<file path="src/rtl/traffic_phase_ctrl.sv">
// Two-road phase sequencer: steps NS/EW green-yellow phases off the shared
// seconds countdown, with night flashing-yellow mode and run/pause hold.
module traffic_phase_ctrl #(
  parameter int unsigned pRed_Count_Sec    = 18,
  parameter int unsigned pYellow_Count_Sec = 3,
  parameter int unsigned pGreen_Count_Sec  = 15,
  parameter int unsigned pCount_width      = $clog2(pRed_Count_Sec)
) (
  input  logic                    clk,
  input  logic                    rstb,
  input  logic                    sec_tick,
  input  logic                    light_tick,
  input  logic                    run,
  input  logic                    night_mode,
  output logic                    cnt_en,
  output logic                    ctr_load,
  output logic [pCount_width-1:0] load_count,
  output logic [2:0]              ns_light,
  output logic [2:0]              ew_light,
  output logic [2:0]              phase
);

  typedef enum logic [2:0] {
    NS_GRN = 3'd0,
    NS_YEL = 3'd1,
    EW_GRN = 3'd2,
    EW_YEL = 3'd3,
    FLASH  = 3'd4
  } state_e;

  localparam logic [pCount_width-1:0] LD_GRN = pCount_width'(pGreen_Count_Sec - 1);
  localparam logic [pCount_width-1:0] LD_YEL = pCount_width'(pYellow_Count_Sec - 1);

  state_e state_q, state_d;
  logic   blink_q, blink_d;
  logic   adv;

  function automatic logic [pCount_width-1:0] load_for(input state_e s);
    case (s)
      NS_GRN, EW_GRN: load_for = LD_GRN;
      NS_YEL, EW_YEL: load_for = LD_YEL;
      default:        load_for = '0;
    endcase
  endfunction

  // light_tick is not gated by the counter enable, so pause must mask it here
  assign adv = light_tick & run;

  always_comb begin
    state_d = state_q;
    blink_d = blink_q;
    case (state_q)
      NS_GRN:  if (adv) state_d = NS_YEL;
      NS_YEL:  if (adv) state_d = night_mode ? FLASH : EW_GRN;
      EW_GRN:  if (adv) state_d = EW_YEL;
      EW_YEL:  if (adv) state_d = night_mode ? FLASH : NS_GRN;
      FLASH:   if (adv) state_d = night_mode ? FLASH : NS_GRN;
      default: state_d = NS_GRN;
    endcase
    if (state_d != FLASH) blink_d = 1'b0;
    else if (adv)         blink_d = (state_q == FLASH) ? ~blink_q : 1'b1;
  end

  always_ff @(posedge clk) begin
    if (!rstb) begin
      state_q <= NS_GRN;
      blink_q <= 1'b0;
    end else begin
      state_q <= state_d;
      blink_q <= blink_d;
    end
  end

  always_comb begin
    ns_light = 3'b001;
    ew_light = 3'b100;
    case (state_q)
      NS_YEL: begin ns_light = 3'b010; ew_light = 3'b100; end
      EW_GRN: begin ns_light = 3'b100; ew_light = 3'b001; end
      EW_YEL: begin ns_light = 3'b100; ew_light = 3'b010; end
      FLASH:  begin ns_light = {1'b0, blink_q, 1'b0}; ew_light = {1'b0, blink_q, 1'b0}; end
      default: ;
    endcase
  end

  // Reload value tracks the state being entered so the counter and phase switch on one edge
  always_comb begin
    if (!rstb)    load_count = LD_GRN;
    else if (adv) load_count = load_for(state_d);
    else          load_count = load_for(state_q);
  end

  assign ctr_load = adv & rstb;
  assign cnt_en   = run;
  assign phase    = state_q;

  a_red_is_green_plus_yellow: assert property (@(posedge clk)
    pRed_Count_Sec == pGreen_Count_Sec + pYellow_Count_Sec);

endmodule
</file>
<file path="config.mk">
export PLATFORM = ihp-sg13g2
export DESIGN_NAME = traffic_phase_ctrl
export DESIGN_NICKNAME = d
export VERILOG_FILES = /design/src/rtl/traffic_phase_ctrl.sv
export SDC_FILE = /design/constraint.sdc
export NUM_CORES = 1
export LEC_CHECK = 0
export ABC_AREA = 1
export BUFFER_PORTS_ARGS = -buffer_cell sg13g2_buf_2
export CAP_MARGIN = 20
export CORE_AREA = 24 24 87 90
export DETAILED_ROUTE_END_ITERATION = 12
export DIE_AREA = 0 0 111 114
export GPL_ROUTABILITY_DRIVEN = 1
export MAX_ROUTING_LAYER = Metal4
export PLACE_DENSITY = 0.36
export SLEW_MARGIN = 20
export SYNTH_ARGS = -nofsm -noshare
export SYNTH_HDL_FRONTEND = slang
export SYNTH_SLANG_ARGS = --single-unit
</file>
<file path="constraint.sdc">
create_clock -name clk -period 1.3 [get_ports clk]
set_clock_uncertainty 0.15 [all_clocks]
set_input_delay 0.065 -clock clk [delete_from_list [all_inputs] [get_ports clk]]
set_output_delay 0.065 -clock clk [all_outputs]
set_load 0.005 [all_outputs]
</file>
==> qor.yml, run 1 <==
grt_use_metal3_pct: 3.30
clock_latency_ns: 0.14
drive_above_1_share_pct: 48.7
endpoint_kind: "output port"
synth_area_leaders: "dfrbpq_1 (31%), nand2_2 (17%), nand2_1 (9.3%)"
cts-root-buf: "buf_2"
yosys.area.top_type: "dfrbpq_1"
wl_per_cell_um: 21.9
die_h_um: 114
via_count: 363
metal2_length_um: 796
grt_usage_pct: 2.77
drtIter0Drc: 37
drt.antenna.violating_nets: 0
io_buffers: 18
synth_top_area_share_pct: 31.4
viasPerCell: 4.78
max_freq_mhz: 858
antenna_found_initial: 0
dr_wl_metal3_um: 858
taps: 0
timing.max_slew.rel_slack_pct: 93.7
area_growth_pct: 33.1
cp_slowest_cell: "dfrbpq_1"
num_rows: 16
gr-total-overflow: 0
power.total_mw: 0.301
syn_area_per_cell_um2: 11.6
design.die.area_um2: 12700
drc: 0
initial_utilization_pct: 16.4
crit_arrival_ns: 0.95
nNetsFinal: 84
power.density_nw_per_um2: 362
path_max_fanout: 5
cts_htree_levels: 1
io_pins: 22
clkSinkCount: 4
cts_tree: "built"
gp_congestion: 0.640
fin_util_pct: 21.9
critPathKind: "reg -> out"
chipWidth_um: 111
ys_warn_count: 1
startpoint_type: "flip-flop"
max_slew.worst_pin.slew_ns: 0.157
cts_buffer_depth: 2
use_metal4_pct: 0
outcome: "finished clean"
path_clk_slew_ns: 0.03
tns_ns: 0
cpMostUsedCell: "nand2_2"
ys_ff_latch: 4
drv_slew: 0
grt_pass1_vias: 403
synth.distinct_cells: 17
grt_max_degree: 9
crit_chain: "inv_2 -> nand3_1 -> nand3_1 -> nand2_2 -> nand2_2 -> nand2_2 -> nand2_2 -> buf_2"
finalHoldViolCount: 0
setup_viol: 0
antenna_cells: 0
drv_fanout: 0
min_period_ns: 1.17
core-area_um2: 3800
postSynthCellCount: 54
dp_cells: 72
rsz0062_at_grt: "false"
wl_metal4_um: 5
drt_pass1_iterations: 4
r2r_setup_slack_ns: 0.29
crit_required_ns: 1.09
grt_pass1_wl_um: 2460
slowest_delay_ns: 0.22
hold_class: "in -> reg"
instances_no_fill: 76
ys_seq_area_share_pct: 31.4
whs_ns: 0.0555
max_cap_violations: 0
irDropWorstVdd_mv: 1.75
top_usage_layer: "Metal2"
syn_area_um2: 624
use_metal2_pct: 4.82
drt_wl_total_um: 1660
fin_crit_sh_pct: 89.7
power.leakage_nw: 184
cts_buffers: 3
dp_hpwl_um: 1440
==> per-layer routing <==
metal | up-vias | part of all wire (%)
Metal3 | 2 | 52
Metal4 | 0 | 0.30
Metal5 | - | 0
Metal2 | 160 | 48
Metal1 | 201 | -
==> critical path: cells and delay by family (launching register included) <==
family / cells / cell delay [ns]
buffers and inverters: 2 / 0.12
flip-flops: 1 / 0.22
AND/OR/NAND/NOR: 6 / 0.46
==> repair_timing <==
| action | 4_1_cts | 5_1_grt |
|---|---|---|
| hold endpoints to repair | 2 | 0 |
| setup buffers | 0 | 0 |
| resized for setup | 0 | 0 |
| hold buffers | 1 | 0 |
==> cells in the final DEF (no fill, tap or decap), drive strengths merged, types with 2 or more instances in the layout <==
cell type / n
inv: 10
buf: 21
nand3: 3
dfrbpq: 4
tiehi: 4
tielo: 2
o21ai: 2
nor2: 6
nand2: 18
a21oi: 3
==> power breakdown <==
part	switching, mW	internal, mW	total, mW
Sequential	0.00261	0.170	0.173
Clock	0.0316	0.0450	0.0768
Combinational	0.0280	0.0231	0.0510
==> per-stage QoR <==
| stage | area (um^2) | worst slack (ns) |
|---|---|---|
| after global placement | 787 | 0.268 |
| after floorplan | 653 | 0.393 |
| after detailed placement | 787 | 0.282 |
| after global routing | 831 | 0.0179 |
| final | 831 | 0.134 |
| after CTS | 831 | 0.117 |
==> final timing paths <==
path	startpoint	end	depth (start not counted)
worst max-delay path	phase[1]	load_count[2]	8
worst max register to register	phase[1]	blink_q	5
worst min register to register	blink_q	blink_q	2
worst min-delay path	light_tick	phase[0]	3
==> registers in the layout (all words and copies together), names as in the netlist <==
name	flops
phase	3
blink_q	1
==> synth_stat cells <==
| cell | count |
|---|---|
| a21o_1 | 1 |
| a21oi_1 | 2 |
| a21oi_2 | 1 |
| a221oi_1 | 1 |
| buf_1 | 4 |
| dfrbpq_1 | 4 |
| inv_1 | 6 |
| inv_2 | 3 |
| inv_4 | 1 |
| nand2_1 | 8 |
| nand2_2 | 10 |
| nand3_1 | 3 |
| nor2_1 | 5 |
| nor2_2 | 1 |
| o21ai_1 | 2 |
| tiehi | 1 |
| tielo | 1 |
==> layout make-up <==
class | instances | area, um^2
flip-flops and latches | 4 | 196
fillers | 297 | 2970
repair buffers | 19 | 180
multi-input cells | 34 | 319
inverters | 10 | 65.3
tie cells | 6 | 43.5
clock buffers | 3 | 27.2
==> cells by family after synthesis <==
logic type | synth area share (%)
AND/OR/NAND/NOR | 38.7
buffers and inverters | 15.1
AO/OA/AOI/OAI | 12.5
flip-flops | 31.4
other | 2.33
(Power assumes the default switching activity.)
==> inputs of run 2 (changes only) <==
- PLACE_DENSITY: 0.36 -> 0.37
- RECOVER_POWER: not set -> 50
- clock period: 1.3 -> 0.95 ns (I/O delays scaled with it)
==> qor.yml, run 2 (synthesized netlist as in run 1, its figures left out) <==
design.die.area_um2: 12700
outcome: "finished, violations left"
antenna_found_initial: 0
cp_slowest_cell: "dfrbpq_2"
worstSetupStartpoint: "phase[1]"
drive_above_1_share_pct: 53.2
fin_util_pct: 26.7
area_growth_pct: 62.8
nFillCells: 290
endpoint_kind: "output port"
crit_required_ns: 0.75
grt_use_metal3_pct: 2.84
irDropWorstVdd_mv: 3.83
die_h_um: 114
antenna_cells: 0
fin_area_um2: 1020
cts_htree_levels: 1
cts-root-buf: "buf_2"
drc: 0
place_worst_setup_slack_ns: 0.00615
crit_arrival_ns: 0.87
crit_family: "simple AND/OR/NAND/NOR gates"
cts_tree: "built"
nNetsFinal: 102
clock_latency_ns: 0.13
viasPerCell: 4.51
slowest_delay_ns: 0.21
final_cell_mix: "buf_2 (22), buf_1 (16), nand2_2 (13)"
drv_fanout: 0
hold_class: "in -> reg"
use_metal2_pct: 5.40
clkSinkCount: 4
power.leakage_nw: 175
drtIter0Drc: 30
setup_slack_ns: -0.116
grt_pass1_vias: 432
critPathKind: "reg -> out"
instances_no_fill: 94
drt_wl_total_um: 1760
min_period_ns: 1.07
finalHoldViolCount: 0
max_cap_violations: 0
fin_crit_sh_pct: 112
grt_usage_pct: 2.76
cpMostUsedCell: "nand2_2"
failed_checks: "negative setup slack"
use_metal4_pct: 0
num_rows: 16
startpoint_type: "flip-flop"
power.density_nw_per_um2: 417
cts_buffers: 3
max_slew.worst_pin.slew_ns: 0.174
grt_pass1_wl_um: 2620
crit_chain: "inv_4 -> buf_1 -> nand3_1 -> nand3_1 -> nand2_2 -> nand2_2 -> nand2_2 -> nand2_2 -> buf_2"
gr-total-overflow: 0
worstReg2RegStart: "phase[1]"
chipWidth_um: 111
postPlaceCellArea_um2: 884
path_buf_inv: 3
cts_buffer_depth: 2
via_count: 424
max_freq_mhz: 938
drv_slew: 0
gp_congestion: 0.643
initial_utilization_pct: 16.4
drt_pass1_iterations: 4
whs_ns: 0.0436
dp_hpwl_um: 1510
final_common_cell: "buf_2"
timing.max_slew.rel_slack_pct: 93.0
core-area_um2: 3800
io_buffers: 18
rsz0062_at_grt: "true"
largest_reg_flops: 3
top_usage_layer: "Metal2"
dp_cells: 85
drt.antenna.violating_nets: 0
path_max_fanout: 3
io_pins: 22
path_clk_slew_ns: 0.03
taps: 0
hp-start: "rstb"
grt_max_degree: 7
setup_viol: 8
wl_per_cell_um: 18.7
## run 2: changes by cell type in the layout (fill, tap and decap cells not counted), sizes merged
cell  previous run  this run
buf             21        39
## run 2: tightest hold or removal path, cell delays in order
cell	delay, ns
buf_2	0.06
inv_1	0.05
a21oi_1	0.06
nand2_2	0.05
inv_2	0.03
## run 2: final timing paths
check | depth (start not counted) | slack (ns) | to
setup / recovery | 9 | -0.12 | load_count[3]
hold / removal | 5 | 0.04 | phase[2]
setup reg to reg | 8 | -0.05 | blink_q
hold reg to reg | 2 | 0.16 | blink_q
## run 2: metrics by stage
stage,power [mW],setup TNS [ns]
2_1_floorplan,0.279,0
3_3_place_gp,0.319,-0.0135
3_5_place_dp,0.318,0
4_1_cts,0.427,-0.492
5_1_grt,0.445,-1.40
6_report,0.423,-0.595
## run 2: cell type report
cell class	count	area [um^2]	area share, %
flip-flops and latches	4	201	19.8
repair buffers	37	328	32.3
tie cells	6	43.5	4.29
multi-input cells	34	343	33.8
clock buffers	3	27.2	2.68
inverters	10	72.6	7.14
## run 2: per-layer routing
| layer | vias to the layer above | wire length, um |
|---|---|---|
| Metal2 | 179 | 999 |
| Metal1 | 238 | - |
| Metal5 | - | 0 |
| Metal4 | 0 | 24 |
| Metal3 | 7 | 732 |
## run 2: repair_timing
item / 4_1_cts / 5_1_grt
setup endpoints to repair: 7 / 11
resized for setup: 8 / 8
pin swaps: 4 / 4
setup buffers: 4 / 3
hold endpoints to repair: 2 / 0
gates cloned: 0 / 0
hold buffers: 1 / 0
## run 2: where the power goes
| group | switching (mW) | total (mW) | internal, mW |
|---|---|---|---|
| registers | 0.00239 | 0.237 | 0.234 |
| logic | 0.0442 | 0.0847 | 0.0404 |
| clock network | 0.0402 | 0.102 | 0.0615 |
| total | 0.0868 | 0.423 | 0.336 |
==> inputs of run 3 (changes only) <==
- PLACE_DENSITY: 0.37 -> 0.36
- clock period: 0.95 -> 1.3 ns (I/O delays scaled with it)
==> qor.yml, run 3 (synthesized netlist as in run 1, its figures left out) <==
outcome: "finished clean"
final_cell_mix: "buf_2 (14), nand2_2 (10), nand2_1 (8)"
crit_required_ns: 1.09
min_period_ns: 1.16
cpMostUsedCell: "nand2_2"
critPathKind: "reg -> out"
slowest_delay_ns: 0.22
chipWidth_um: 111
grt_pass1_wl_um: 2460
hold_class: "in -> reg"
gp_congestion: 0.640
grt_pass1_vias: 403
drive_above_1_share_pct: 39.5
path_buf_inv: 2
io_buffers: 18
max_cap_violations: 0
cts_buffers: 3
largest_reg_flops: 3
combPwrFrac_pct: 16.6
tns_ns: 0
crit_arrival_ns: 0.95
startpoint_type: "flip-flop"
timing.max_slew.rel_slack_pct: 93.7
max_slew.worst_pin.slew_ns: 0.157
final_common_cell: "buf_2"
postPlaceCellArea_um2: 787
grt_max_degree: 9
power.leakage_nw: 184
drc: 0
max_freq_mhz: 859
irDropWorstVdd_mv: 1.75
dp_hpwl_um: 1440
design.die.area_um2: 12700
cts_buffer_depth: 2
gr-total-overflow: 0
swShare_pct: 20.7
postCtsSetupRepairBufs: 0
area_growth_pct: 31.1
drt_pass1_iterations: 4
initial_utilization_pct: 16.4
drt.antenna.violating_nets: 0
endpoint_kind: "output port"
drv_fanout: 0
num_rows: 16
grt_usage_pct: 2.77
io_pins: 22
via_count: 361
path_clk_slew_ns: 0.03
core-area_um2: 3800
wl_per_cell_um: 21.8
antenna_found_initial: 0
taps: 0
path_max_fanout: 5
cp_slowest_cell: "dfrbpq_1"
cts_tree: "built"
setup_slack_ns: 0.136
power.density_nw_per_um2: 366
drv_slew: 0
place_worst_setup_slack_ns: 0.282
rsz0062_at_grt: "false"
antenna_cells: 0
die_h_um: 114
cts-root-buf: "buf_2"
fin_crit_sh_pct: 89.6
crit_family: "simple AND/OR/NAND/NOR gates"
cts_htree_levels: 1
viasPerCell: 4.75
clkSinkCount: 4
seq_power_share_pct: 57.7
drt_wl_total_um: 1660
p_sw_mw: 0.0621
nNetsFinal: 84
finalHoldViolCount: 0
clock_latency_ns: 0.14
setup_viol: 0
p_clk_share_pct: 25.6
p_int_mw: 0.237
crit_chain: "inv_2 -> nand3_1 -> nand3_1 -> nand2_2 -> nand2_2 -> nand2_2 -> nand2_2 -> buf_2"
fin_area_um2: 818
drtIter0Drc: 39
run 3: changes by cell type in the layout (fill, tap and decap cells not counted), sizes merged:
cell / change
buf: -18
run 3: cell type report:
cell class | instances | area (um^2)
tie | 6 | 43.5
timing repair buffer | 19 | 167
sequential | 4 | 196
clock buffer | 3 | 27.2
multi-input combinational | 34 | 319
inverter | 10 | 65.3
fill | 298 | 2980
run 3: final timing paths:
check             slack [ns]       start            end  cells past startpoint
hold / removal          0.06  light_tick       phase[0]                      3
setup / recovery        0.14    phase[1]  load_count[2]                      8
hold reg to reg         0.15     blink_q        blink_q                      2
setup reg to reg        0.29    phase[1]        blink_q                      5
run 3: what timing repair did:
item,CTS,global route
hold endpoints to repair,2,0
gates resized for setup,0,0
hold buffers,1,0
setup endpoints to repair,0,0
run 3: worst reg2reg max path: cells and delay by family, from the launching register on:
kind,cells,stage delay (ns)
AND/OR/NAND/NOR,2,0.26
flip-flops,1,0.22
AO/OA/AOI/OAI,2,0.20
buffers and inverters,1,0.05
run 3: through the flow:
step	power [mW]	instances	hold slack (ns)	utilization, %
after floorplan	0.204	58	0.0335	-
after global placement	0.225	72	0.115	20.7
after detailed placement	0.225	72	0.117	20.7
after CTS	0.306	76	0.0581	21.9
after global routing	0.319	76	0.0696	21.5
final	0.299	76	0.0555	21.5
run 3: power by group through the flow:
stage          clock [mW]  combinational, mW  sequential (mW)
2_1_floorplan           0             0.0296            0.174
3_3_place_gp            0             0.0508            0.174
3_5_place_dp            0             0.0505            0.174
4_1_cts            0.0801             0.0526            0.173
5_1_grt            0.0883             0.0574            0.173
6_report           0.0768             0.0498            0.173
run 3: routing by layer:
| metal | part of all wire [%] | track usage (%) | wire [um] |
|---|---|---|---|
| Metal5 | 0 | - | 0 |
| Metal2 | 48 | 4.82 | 794 |
| Metal3 | 52 | 3.30 | 856 |
| Metal4 | 0.30 | 0 | 5 |
